$ cat src/rtl/mem_arbiter.sv
// Single-port memory arbiter/sequencer shared by instruction fetch and load/store.
// Data accesses win ties; a streak counter guarantees fetch progress.
module mem_arbiter #(
    parameter int ADDR_W     = 64,
    parameter int DATA_W     = 64,
    parameter int STARVE_MAX = 4
) (
    input  logic              clk,
    input  logic              reset,
    input  logic              if_req,
    input  logic [ADDR_W-1:0] if_addr,
    output logic [DATA_W-1:0] if_rdata,
    output logic              if_done,
    input  logic              d_req,
    input  logic              d_we,
    input  logic [ADDR_W-1:0] d_addr,
    input  logic [DATA_W-1:0] d_wdata,
    output logic [DATA_W-1:0] d_rdata,
    output logic              d_done,
    output logic              mem_req,
    output logic              mem_we,
    output logic [ADDR_W-1:0] mem_addr,
    output logic [DATA_W-1:0] mem_wdata,
    input  logic [DATA_W-1:0] mem_rdata,
    input  logic              mem_ready,
    output logic              owner
);

    typedef enum logic [1:0] {IDLE, BUSY, RESP} state_t;

    localparam logic [3:0] SMAX = 4'(STARVE_MAX);

    state_t     state;
    state_t     state_nxt;
    logic [3:0] streak;
    logic       grant_d;
    logic       grant_f;

    always_ff @(posedge clk or negedge reset) begin
        if (!reset) begin
            state <= IDLE;
        end else begin
            state <= state_nxt;
        end
    end

    always_comb begin
        state_nxt = state;
        grant_d   = 1'b0;
        grant_f   = 1'b0;
        unique case (state)
            IDLE: begin
                grant_d = d_req && (!if_req || streak != SMAX);
                grant_f = if_req && !grant_d;
                if (grant_d || grant_f) begin
                    state_nxt = BUSY;
                end
            end
            BUSY: begin
                if (mem_ready) begin
                    state_nxt = RESP;
                end
            end
            RESP: state_nxt = IDLE;
            default: state_nxt = IDLE;
        endcase
    end

    // Request and done strobes decode straight from the state register.
    assign mem_req = (state == BUSY);
    assign if_done = (state == RESP) && !owner;
    assign d_done  = (state == RESP) && owner;

    always_ff @(posedge clk or negedge reset) begin
        if (!reset) begin
            owner     <= 1'b0;
            mem_we    <= 1'b0;
            mem_addr  <= '0;
            mem_wdata <= '0;
            streak    <= '0;
            if_rdata  <= '0;
            d_rdata   <= '0;
        end else begin
            if (grant_d) begin
                owner     <= 1'b1;
                mem_we    <= d_we;
                mem_addr  <= d_addr;
                mem_wdata <= d_wdata;
                if (!if_req) begin
                    streak <= '0;
                end else if (streak != SMAX) begin
                    streak <= streak + 4'd1;
                end
            end else if (grant_f) begin
                owner     <= 1'b0;
                mem_we    <= 1'b0;
                mem_addr  <= if_addr;
                mem_wdata <= '0;
                streak    <= '0;
            end
            // Stores leave d_rdata holding the last load result.
            if (state == BUSY && mem_ready) begin
                if (!owner) begin
                    if_rdata <= mem_rdata;
                end else if (!mem_we) begin
                    d_rdata <= mem_rdata;
                end
            end
        end
    end

endmodule

$ cat config.mk
export PLATFORM = ihp-sg13g2
export DESIGN_NAME = mem_arbiter
export DESIGN_NICKNAME = d
export VERILOG_FILES = /design/src/rtl/mem_arbiter.sv
export SDC_FILE = /design/constraint.sdc
export NUM_CORES = 1
export LEC_CHECK = 0
export BUFFER_PORTS_ARGS = -buffer_cell sg13g2_buf_2
export CAP_MARGIN = 40
export CORE_ASPECT_RATIO = 0.6
export CORE_MARGIN = 35
export CORE_UTILIZATION = 45
export CTS_BUF_LIST = sg13g2_buf_8
export DETAILED_ROUTE_END_ITERATION = 16
export GPL_TIMING_DRIVEN = 0
export PLACE_DENSITY = 0.77
export RECOVER_POWER = 100
export SLEW_MARGIN = 20
export SYNTH_ARGS = -nofsm -noshare
export SYNTH_HDL_FRONTEND = slang
export SYNTH_SLANG_ARGS = --single-unit
$ cat constraint.sdc
create_clock -name clk -period 3.12 [get_ports clk]
set_clock_uncertainty 0.1 [all_clocks]
set_input_delay 0.156 -clock clk [delete_from_list [all_inputs] [get_ports clk]]
set_output_delay 0.156 -clock clk [all_outputs]
set_load 0.005 [all_outputs]
# [Yosys cells after proc, flatten, opt, wreduce, memory -nomap -nowiden]
# Cells that the tools add are included.
[op_classes] n_div=0 muxes=16 n_eq_ne=6 addsub=1 n_mul=0 order_cmp=0 n_bitwise=2 shifts=0 n_reduce_logical=16
[ops] op="2-to-1 mux 64 bit" count=4
[ops] op="2-to-1 mux 4 bit" count=4
[ops] op="AND reduction 2 bit" count=3
[ops] op="logical AND 1 bit" count=5
[ops] op="2-to-1 mux 1 bit" count=5
[ops] op="adder 4 x 1 -> 4 bit (second input constant)" count=1
[ops] op="2-to-1 mux 2 bit" count=2
[ops] op="inequality test 4 x 3 -> 1 bit (second input constant)" count=1
[ops] op="case mux 2 bit (2 select lines)" count=1
[ops] op="logical NOT 1 bit" count=3
[ops] op="inequality test 3 x 2 -> 1 bit (second input constant)" count=1
[ops] op="AND reduction 3 bit" count=1
[ops] op="equality test 2 x 1 -> 1 bit (second input constant)" count=1
[ops] op="equality test 2 bit (second input constant)" count=1
[ops] op="logical NOT 2 bit" count=1
[ops] op="logical OR 1 bit" count=2
[ops] op="inequality test 2 x 1 -> 1 bit (second input constant)" count=1
[ops] op="inequality test 2 bit (second input constant)" count=1
[ops] op="NOT 1 bit" count=2
[ops] op="nonzero test 2 bit" count=1
[totals] n_memories=0 mem_bits_ro=0 reg_bits=264 input_bits=262 latchBits=0 ram_bits=0 elab_cells=49

# [Longest topological paths before layout]
# Gate-level depths: netlist of the first run.
[depth] depth_word=8 depth_mapped=9 ltp_nobuf=4

# [Worst setup path after synthesis of the first run]
# OpenSTA, ideal clock, no wires.
[synth_timing] path_kind="reg2reg" startpoint="reg state[0]" endpoint="reg if_rdata[0]" path_stages_with_launch=7 t_arrival_ps=855 required_ps=2898 slack_ps=2043 setup_ps=122 cell_sequence="dfrbpq_1 -> nor2b_2 -> nand2_2 -> nor2_1 -> buf_8 -> buf_8 -> mux2_1"
[synth_via] elab_chain_len=3
[synth_rtl] element="from (decl)" line="33" rtl="state_t state;"
[synth_rtl] element="from (signal assigned)" line="43" rtl="state <= state_nxt;"
[synth_rtl] element="equality test 2 x 1 -> 1 bit"
[synth_rtl] element="net mem_req" line="20" rtl="output logic mem_req,"
[synth_rtl] element="logical AND 1 bit" line="102" rtl="if (state == BUSY && mem_ready) begin"
[synth_rtl] element="AND reduction 2 bit (no line)"
[synth_rtl] element="to (signal assigned)" line="104" rtl="if_rdata <= mem_rdata;"
[synth_rtl] element="to (decl)" line="12" rtl="output logic [DATA_W-1:0] if_rdata,"
# The timed path passes the listed nets, and every way through them passes these cells.
# A chain may end at the register's enable or synchronous reset.

# [Worst setup path in the final report of the first run]
[layout_timing] startpoint="in if_req" endpoint="reg mem_wdata[42]"
[layout_via] elab_chain_len=7 word_cells_on_any_way=9 cone_classes="3 x mux; 6 x reduce/logical"
[layout_rtl] element="from (decl)" line="10" rtl="input logic if_req,"
[layout_rtl] element="logical NOT 1 bit"
[layout_rtl] element="logical OR 1 bit" line="53" rtl="grant_d = d_req && (!if_req || streak != SMAX);"
[layout_rtl] element="logical AND 1 bit" line="53"
[layout_rtl] element="logical NOT 1 bit" line="54" rtl="grant_f = if_req && !grant_d;"
[layout_rtl] element="logical AND 1 bit" line="54"
[layout_rtl] element="2-to-1 mux 1 bit" line="51" rtl="unique case (state)"
[layout_rtl] element="nonzero test 2 bit (no line)"
[layout_rtl] element="to (signal assigned)" line="88" rtl="mem_wdata <= d_wdata;"
[layout_rtl] element="to (decl)" line="23" rtl="output logic [DATA_W-1:0] mem_wdata,"
# Several ways; a longest one is shown, not always the timed one.

==> results.yml, run 1 <==
sta:
  setup_viol: 0
  tightestPinTransition_ns: 0.321
  fin_crit_ns: 2.16
  rsz0062_at_grt: "false"
  timing.fmax_mhz: 464
  worst_hold_slack_ns: 0.0521
  relSlewSlack_pct: 87.2
  post-route-period-util_pct: 69.1
  tns_ns: 0
  finalHoldViolations: 0
  timing.final.ws_setup_ns: 0.963
  slew_viol_final: 0
  drv_fanout: 0
clocking:
  cts_tree: "built"
  insertion_delay_ns: 0.29
  cts_buffers: 42
  cts.sinks: 264
  path_clk_slew_ns: 0.03
  cts_root_buffer: "buf_8"
  clockBufferDepth: 3
  ctsResizeCount: 0
  cts.htree.levels: 3
drt:
  wl_per_cell_um: 41.1
  routed-wl-metal4_um: 4840
  drtIter0Drc: 981
  drcViolationCount: 0
  vias_per_cell: 6.13
  wl_metal2_um: 41800
  finalWirelength_um: 79000
  vias: 11799
  wl_metal3_um: 32300
  ant_nets: 0
  dr.pass1.iters: 5
power_and_ir_drop:
  leakage_nw: 1200
  peakVddDrop_mv: 6.45
  power_density_nw_per_um2: 441
setup_path:
  rrSetupSlack_ns: 1.08
  timing.rr.end: "mem_wdata[42]"
  cp_max_fo: 8
  critPathKind: "in -> reg"
  worstPathRequired_ns: 3.16
  crit_arrival_ns: 2.20
  critPathLaunchType: "primary input"
  rr_worst_depth: 10
  r2r_start: "state[0]"
  end_kind: "flop"
  cp-startpoint: "if_req"
yosys:
  synth-seq-cells: 264
  synth_warnings: 1
  yosysTopAreaCell: "dfrbpq_1"
  syn_area_um2: 21200
  syn_area_per_cell_um2: 20.5
  yosys-top-cells-area: "dfrbpq_1 61%, mux2_1 11%, o21ai_1 5.7%, and3_1 3.8%, inv_1 3.4%"
  synth_top_area_share_pct: 60.9
  ys_seq_area_share_pct: 60.9
  synthCells: 1034
  ys_types: 26
  synthesis.nets: 1296
placement:
  place_congestion: 0.633
  hpwl_um: 59800
  place_worst_setup_slack_ns: 1.21
  postPlaceCellArea_um2: 26900
  io_buffers: 521
outcome:
  status: "completed"
cells_and_area:
  syn2layout_area_growth_pct: 42.7
  final_common_cell: "buf_1"
  diodes: 0
  final_cell_mix: "445 x buf_1, 276 x buf_2, 264 x dfrbpq_1"
  drive_gt1_share_pct: 17.5
  finalNetCount: 2182
  fin_area_um2: 30300
grt:
  grt_start_max_net_pins: 9
  gr-usage-all-layers_pct: 11.8
  grt_use_metal3_pct: 17.3
  grt_overflow: 0
  grt_util_metal4_pct: 0.986
  grt_pass1_wl_um: 108000
  grt_antenna_before_repair: 0
  grt_util_metal2_pct: 30.1
  busiest_layer: "Metal2"
  first_global_vias: 12110
floorplan:
  tap_cells: 0
  die_x_um: 350
  initial_core_util_pct: 46.6
  dieArea_um2: 83500
  core_region_area_um2: 45600
  die_h_um: 238
  rows: 43
  pin_count: 523
worst_hold_path:
  hold_start: "d_addr[14]"
  min_path_type: "in -> reg"
  holdPathStages: 4
  min_to: "mem_addr[14]"
run:
  maxCapViolCount: 0
registers in the layout, summed over array words and instances (netlist names):
name and flops:
d_rdata 64, mem_we 1, if_rdata 64, mem_addr 64, state 2, owner 1, mem_wdata 64, streak 4
final cells by class:
class / count / area (um^2)
Buffer: 84 / 724
Timing Repair Buffer: 842 / 8350
Fill cell: 2189 / 15300
Sequential cell: 264 / 12900
Inverter: 134 / 729
Clock buffer: 49 / 1160
Multi-Input combinational cell: 552 / 6400
critical path, stage by stage:
cell and delay (ns):
dlygate4sd3_1 0.37, buf_1 0.11, o21ai_1 0.09, dlygate4sd2_1 0.24, buf_1 0.20, buf_1 0.17
buf_1 0.26, buf_1 0.17, buf_1 0.20, nand2_1 0.14, o21ai_1 0.08
timing repair:
item	in CTS	in global routing
hold endpoints to repair	261	0
hold buffers	195	0
setup buffers	0	0
cells by family after synthesis:
kind of cell           count (synthesis)  share of synthesized area (%)
AO/OA/AOI/OAI                        265                           11.9
flip-flops                           264                           60.9
buffers and inverters                218                           8.88
multiplexers                         128                           10.9
AND/OR/NAND/NOR                      159                           7.39
stage by stage:
step	total power (W)	util [%]	instances
final	0.0134	66.5	1925
after global routing	0.0140	66.5	1925
after CTS	0.0137	68.5	1925
after detailed placement	0.0115	59.0	1681
after global placement	0.0113	57.0	1555
after floorplan	0.00907	-	1034
metal layers:
layer | share of wire [%] | up-vias
Metal2 | 53 | 5720
Metal5 | 0.061 | -
Metal3 | 41 | 560
Metal4 | 6.1 | 11
Metal1 | - | 5508
where the power goes:
part | internal [W] | switching [W]
sequential | 0.00676 | 0.000550
combinational | 0.00178 | 0.00221
clock | 0.00116 | 0.000907
total | 0.00970 | 0.00367
worst max path at each step:
stage	end	cells after the start
6_report	mem_wdata[42]	11
5_1_grt	mem_wdata[42]	11
3_3_place_gp	mem_addr[26]	1
2_1_floorplan	if_rdata[0]	6
4_1_cts	if_rdata[7]	8
3_5_place_dp	if_rdata[6]	8
cells in the mapped netlist:
library cell    n
nor2b_2         1
a21o_1          1
o21ai_1       133
nor2_2          2
inv_1         134
a22oi_1        64
buf_2          32
nand2_1        72
mux2_1        128
nand2_2         2
buf_4          11
nor3_1          2
and3_2          1
nor3_2          1
nand2b_1        2
or2_1           1
and3_1         64
nand3_1         2
nor2b_1         2
buf_1          16
a21oi_1        67
nor4_1          3
and2_1          3
dfrbpq_1      264
nor2_1          1
buf_8          25
No activity file was read; power rests on OpenSTA's default activity.
==> run 2, diff against run 1 <==
--- a/config.mk
+++ b/config.mk
@@ -5,6 +5,7 @@
 export SDC_FILE = /design/constraint.sdc
 export NUM_CORES = 1
 export LEC_CHECK = 0
+export ABC_AREA = 1
 export BUFFER_PORTS_ARGS = -buffer_cell sg13g2_buf_2
 export CAP_MARGIN = 40
 export CORE_ASPECT_RATIO = 0.6
@@ -13,7 +14,7 @@
 export CTS_BUF_LIST = sg13g2_buf_8
 export DETAILED_ROUTE_END_ITERATION = 16
 export GPL_TIMING_DRIVEN = 0
-export PLACE_DENSITY = 0.77
+export PLACE_DENSITY = 0.79
 export RECOVER_POWER = 100
 export SLEW_MARGIN = 20
 export SYNTH_ARGS = -nofsm -noshare
==> constraint.sdc (replaced) <==
create_clock -name clk -period 1.8 [get_ports clk]
set_clock_uncertainty 0.1 [all_clocks]
set_input_delay 0.09 -clock clk [delete_from_list [all_inputs] [get_ports clk]]
set_output_delay 0.09 -clock clk [all_outputs]
set_load 0.005 [all_outputs]
==> run 2 against run 1 <==
Effect of this change:
- die area grew 1.2%
- sequential cell count unchanged
- non-clock buffer count increased by 46
- largest cell class unchanged
- core utilization rose by 1.2 points
- synthesized cell count is 25% higher
- first-iteration DRC count is 15% higher
==> results.yml, run 2 <==
clocking:
  clockBufferDepth: 3
  cts.sinks: 264
  path_clk_slew_ns: 0.04
  insertion_delay_ns: 0.28
  cts_buffers: 42
  cts.htree.levels: 3
  cts_setup_buffers: 0
  cts_root_buffer: "buf_8"
  cts_tree: "built"
grt:
  grt_pass1_wl_um: 115000
  grt_overflow: 0
  first_global_vias: 13301
  grt_antenna_before_repair: 0
  gr-usage-all-layers_pct: 12.3
  grt_start_max_net_pins: 9
setup_path:
  cp_cell_sequence: "inv_2, nor2_2, nand2_2, nor3_2, buf_1, buf_1, buf_8, buf_1, a21oi_1"
  cpMostUsedCell: "buf_1"
  crit_arrival_ns: 1.76
  cp_max_fo: 8
  path_buf_inv: 5
  critical-path-max-stage-delay_ns: 0.26
  worstPathRequired_ns: 1.86
  end_kind: "flop"
  critPathKind: "reg -> reg"
  rrSetupSlack_ns: 0.1
  cp_slowest_cell: "buf_1"
  rr_worst_depth: 9
  worst-path-stages: 9
  critPathLaunchType: "flop"
  critical-path-top-delay-family: "buffers and inverters"
sta:
  relSlewSlack_pct: 88.1
  slew_viol_final: 0
  drv_fanout: 0
  setup_viol: 0
  fin_crit_ns: 1.70
  finalHoldViolations: 0
  timing.fmax_mhz: 587
  post-route-period-util_pct: 94.7
  rsz0062_at_grt: "false"
  worst_hold_slack_ns: 0.0311
  tns_ns: 0
  tightestPinTransition_ns: 0.299
drt:
  drtIter0Drc: 1131
  wl_per_cell_um: 36.7
  drcViolationCount: 0
  vias_per_cell: 5.85
  finalWirelength_um: 82300
  ant_nets: 0
  vias: 13116
  dr.pass1.iters: 5
placement:
  hpwl_um: 60800
  place_congestion: 0.610
  io_buffers: 522
floorplan:
  pin_count: 523
  initial_core_util_pct: 46.0
  dieArea_um2: 84500
  die_h_um: 240
  tap_cells: 0
  rows: 44
  die_x_um: 353
  core_region_area_um2: 46900
power_and_ir_drop:
  p_total_w: 0.0234
  peakVddDrop_mv: 14.8
  leakage_nw: 1210
  power_density_nw_per_um2: 737
yosys:
  synthesis.nets: 1559
  yosysTopAreaCell: "dfrbpq_1"
  synth_warnings: 1
  synth_top_area_share_pct: 59.9
  ys_types: 20
  ys.flop_type: "dfrbpq_1"
  ys_seq_area_share_pct: 59.9
  yosys-top-cells-area: "dfrbpq_1 60%, nand2_1 10%, inv_1 6.6%, nand3_1 5.5%, o21ai_1 4.8%"
  netlist_top_cells_count: "305 x nand2_1, 264 x dfrbpq_1, 262 x inv_1"
  synthCells: 1297
  syn_area_per_cell_um2: 16.6
  yosysMostFrequentCell: "nand2_1"
  synth-seq-cells: 264
  syn_area_um2: 21600
cells_and_area:
  drive_gt1_share_pct: 16.0
  diodes: 0
  syn2layout_area_growth_pct: 47.2
  finalNetCount: 2500
  final_common_cell: "buf_1"
  final_cell_mix: "418 x buf_1, 305 x nand2_1, 276 x buf_2"
worst_hold_path:
  holdPathStages: 5
  min_path_type: "in -> reg"
outcome:
  status: "completed"
run:
  maxCapViolCount: 0
-- run 2: changes by cell type after synthesis, moves of 19 or more --
cell	previous run	this run
o21ai_1	133	114
nor2_1	1	44
nand3_1	2	130
a22oi_1	64	0
nand2_1	72	305
a21oi_1	67	42
inv_1	134	262
mux2_1	128	43
and3_1	64	0
-- run 2: final timing paths --
path | startpoint | endpoint
max | state[0] | d_rdata[6]
min | d_addr[50] | mem_addr[50]
max reg2reg | state[0] | d_rdata[6]
min reg2reg | mem_wdata[59] | mem_wdata[59]
max in group asynchronous | reset | mem_wdata[21]
min in group asynchronous | reset | if_rdata[15]
-- run 2: tightest hold or removal path, cell delays in order --
cell and delay, ns:
buf_2 0.06, inv_1 0.04, nand3_1 0.04, nand3_1 0.07, nand2_1 0.05
-- run 2: where the power goes --
part | internal [W] | total (W) | switching, W
clock | 0.00200 | 0.00355 | 0.00155
sequential | 0.0119 | 0.0129 | 0.00101
combinational | 0.00298 | 0.00697 | 0.00398
total | 0.0169 | 0.0234 | 0.00654
-- run 2: cell type report --
class / count / area, um^2
Multi-Input combinational cell: 692 / 6070
Sequential cell: 264 / 12900
Buffer: 75 / 827
Clock buffer: 49 / 1160
Fill cell: 2215 / 15200
Inverter: 266 / 1460
Timing Repair Buffer: 897 / 9320
-- run 2: layer usage --
| metal | up-vias | global-route usage [%] | routed length, um |
|---|---|---|---|
| Metal3 | 751 | 16.9 | 31200 |
| Metal4 | 4 | 1.97 | 7790 |
| Metal2 | 6284 | 31.9 | 43300 |
| Metal5 | - | 0 | 2 |
| Metal1 | 6077 | - | - |
-- run 2: metrics by stage --
step                instances  utilization, %  worst slack, ns  cell area, um^2
detailed placement       1938            57.9          -0.0520            27200
global placement         1819            56.0            -1.97            26300
CTS                      2243            69.3           0.0971            32500
floorplan                1297               -            0.738            21600
global route             2243            67.7          0.00237            31800
finish                   2243            67.7           0.0953            31800
-- run 2: timing repair --
item	in CTS	in global routing
setup endpoints to repair	48	43
cloned	0	0
resized for setup	2	3
hold buffers	256	0
endpoints found under the hold margin	263	0
-- run 2: logic make-up (layout without fill, tap and decap cells) --
group           after synthesis  in the layout  synth area share [%]
simple gates                490            490                  17.8
buf+inv                     341           1287                  11.9
flops                       264            264                  59.9
compound gates              157            157                  6.63
mux                          43             43                  3.62
xor+xnor                      2              2                 0.135
==> run 3, diff against run 2 <==
--- a/config.mk
+++ b/config.mk
@@ -6,15 +6,15 @@
 export NUM_CORES = 1
 export LEC_CHECK = 0
 export ABC_AREA = 1
-export BUFFER_PORTS_ARGS = -buffer_cell sg13g2_buf_2
 export CAP_MARGIN = 40
-export CORE_ASPECT_RATIO = 0.6
+export CORE_ASPECT_RATIO = 0.9
 export CORE_MARGIN = 35
 export CORE_UTILIZATION = 45
 export CTS_BUF_LIST = sg13g2_buf_8
 export DETAILED_ROUTE_END_ITERATION = 16
+export DONT_BUFFER_PORTS = 1
 export GPL_TIMING_DRIVEN = 0
-export PLACE_DENSITY = 0.79
+export PLACE_DENSITY = 0.66
 export RECOVER_POWER = 100
 export SLEW_MARGIN = 20
 export SYNTH_ARGS = -nofsm -noshare
==> run 3 against run 2 <==
Effect of this change:
- the run now ends with negative hold slack unresolved
- die area fell by 1.1%
- global-route usage decreased by 1.6 points
- core utilization is 9.1 points lower
- cell count fell by 25%
- via count shrank 19%
- first-iteration DRC count down 11%
- combinational power is 36% lower
- power is 6.1% lower
- worst hold slack worse by 0.16 ns
- register-to-register slack better by 0.02 ns
- critical path depth rose by 2
- final area shrank 13%
- critical endpoint is now mem_addr[2]
- largest power group unchanged
==> results.yml, run 3 (same netlist as run 2, synthesis figures left out) <==
placement:
  place_congestion: 0.629
  hpwl_um: 52100
  io_buffers: 0
sta:
  post-route-period-util_pct: 93.6
  slew_viol_final: 0
  timing.fmax_mhz: 593
  relSlewSlack_pct: 85.3
  fin_crit_ns: 1.69
  worst_hold_slack_ns: -0.125
  setup_viol: 0
  drv_fanout: 0
  finalHoldViolations: 103
  rsz0062_at_grt: "true"
  tns_ns: 0
  tightestPinTransition_ns: 0.368
cells_and_area:
  syn2layout_area_growth_pct: 27.6
  final_cell_mix: "305 x nand2_1, 264 x dfrbpq_1, 262 x inv_1"
  diodes: 0
  final_common_cell: "nand2_1"
  finalNetCount: 1938
  drive_gt1_share_pct: 8.03
outcome:
  status: "complete, but fails checks"
  violations: "negative hold slack"
setup_path:
  cp-startpoint: "streak[0]"
  cp_max_fo: 8
  end_kind: "flop"
  rrSetupSlack_ns: 0.11
  crit_end: "mem_addr[2]"
  crit_arrival_ns: 1.74
  rr_worst_depth: 11
  r2r_start: "streak[0]"
  critPathKind: "reg -> reg"
  worstPathRequired_ns: 1.85
  critPathLaunchType: "flop"
  timing.rr.end: "mem_addr[2]"
floorplan:
  rows: 54
  tap_cells: 0
  initial_core_util_pct: 45.9
  pin_count: 523
  dieArea_um2: 83500
  core_region_area_um2: 47000
  die_x_um: 301
  die_h_um: 278
clocking:
  path_clk_slew_ns: 0.03
  cts_tree: "built"
  clockBufferDepth: 3
  cts.htree.levels: 3
  cts.sinks: 264
  insertion_delay_ns: 0.28
  cts_buffers: 42
  cts_root_buffer: "buf_8"
  cts_setup_buffers: 0
drt:
  drcViolationCount: 0
  finalWirelength_um: 71300
  dr.pass1.iters: 7
  vias_per_cell: 6.30
  drtIter0Drc: 1005
  ant_nets: 0
  vias: 10586
  wl_per_cell_um: 42.4
grt:
  first_global_vias: 10636
  grt_start_max_net_pins: 244
  grt_pass1_wl_um: 97300
  gr-usage-all-layers_pct: 10.7
  grt_overflow: 0
  grt_antenna_before_repair: 0
power_and_ir_drop:
  power_switching_w: 0.00590
  p_comb_share_pct: 20.4
  p_total_w: 0.0220
  pwr-share-seq_pct: 63.6
  intPower_w: 0.0161
  swShare_pct: 26.8
  p_clk_share_pct: 16.0
  power_density_nw_per_um2: 799
  peakVddDrop_mv: 10.8
  leakage_nw: 1470
run:
  maxCapViolCount: 0
worst_hold_path:
  min_path_type: "in -> async"
-- run 3: layer usage --
layer / GRT usage, % / wire (um)
Metal2: 25.7 / 34200
Metal3: 16.7 / 31400
Metal4: 1.60 / 5620
Metal5: 0 / 15
-- run 3: how the worst min path moves through the flow --
stage | depth (start not counted) | end | slack, ns
6_report | 0 | mem_addr[27] | -0.12
4_1_cts | 4 | owner | 0.04
3_5_place_dp | 1 | state[0] | 0.08
2_1_floorplan | 1 | state[0] | 0.07
5_1_grt | 4 | owner | 0.06
3_3_place_gp | 1 | state[0] | 0.08
-- run 3: area by class of cell --
| class | instances | area, um^2 |
|---|---|---|
| Buffer | 75 | 1100 |
| Sequential cell | 264 | 12900 |
| Fill cell | 2232 | 19500 |
| Timing Repair Buffer | 335 | 4810 |
| Inverter | 266 | 1460 |
| Clock buffer | 49 | 1160 |
| Multi-Input combinational cell | 692 | 6070 |
-- run 3: repair_timing --
action | in CTS | in global routing
endpoints found under the setup margin | 52 | 47
gates resized for setup | 2 | 9
endpoints found under the hold margin | 285 | 0
hold buffers | 260 | 0
-- run 3: critical path, stage by stage (launching register included) --
cell           delay (ns)
dfrbpq_1             0.20
nor2_2               0.08
nand3_1              0.09
buf_2                0.10
nand2_2              0.04
buf_8                0.07
buf_2                0.08
buf_1                0.21
nand2_1              0.09
nand3_1              0.04
dlygate4sd3_1        0.38
nand2_1              0.07
-- run 3: power by group through the flow --
stage / logic (W) / clock network [W] / registers (W)
after floorplan: 0.00289 / 0 / 0.0128
after detailed placement: 0.00389 / 0 / 0.0141
after CTS: 0.00432 / 0.00354 / 0.0140
after global placement: 0.00349 / 0 / 0.0141
after global routing: 0.00495 / 0.00376 / 0.0143
final: 0.00449 / 0.00351 / 0.0140
-- run 3: through the flow --
step / hold slack [ns] / setup WS [ns] / utilization (%) / instances / instance area [um^2]
6_report: -0.125 / 0.115 / 58.5 / 1681 / 27500
5_1_grt: 0.0552 / -0.00949 / 58.5 / 1681 / 27500
4_1_cts: 0.0392 / 0.0438 / 58.5 / 1678 / 27500
3_5_place_dp: 0.0818 / -0.0648 / 47.0 / 1369 / 22100
3_3_place_gp: 0.0773 / 0.545 / 45.9 / 1297 / 21600
2_1_floorplan: 0.0709 / 0.738 / - / 1297 / 21600
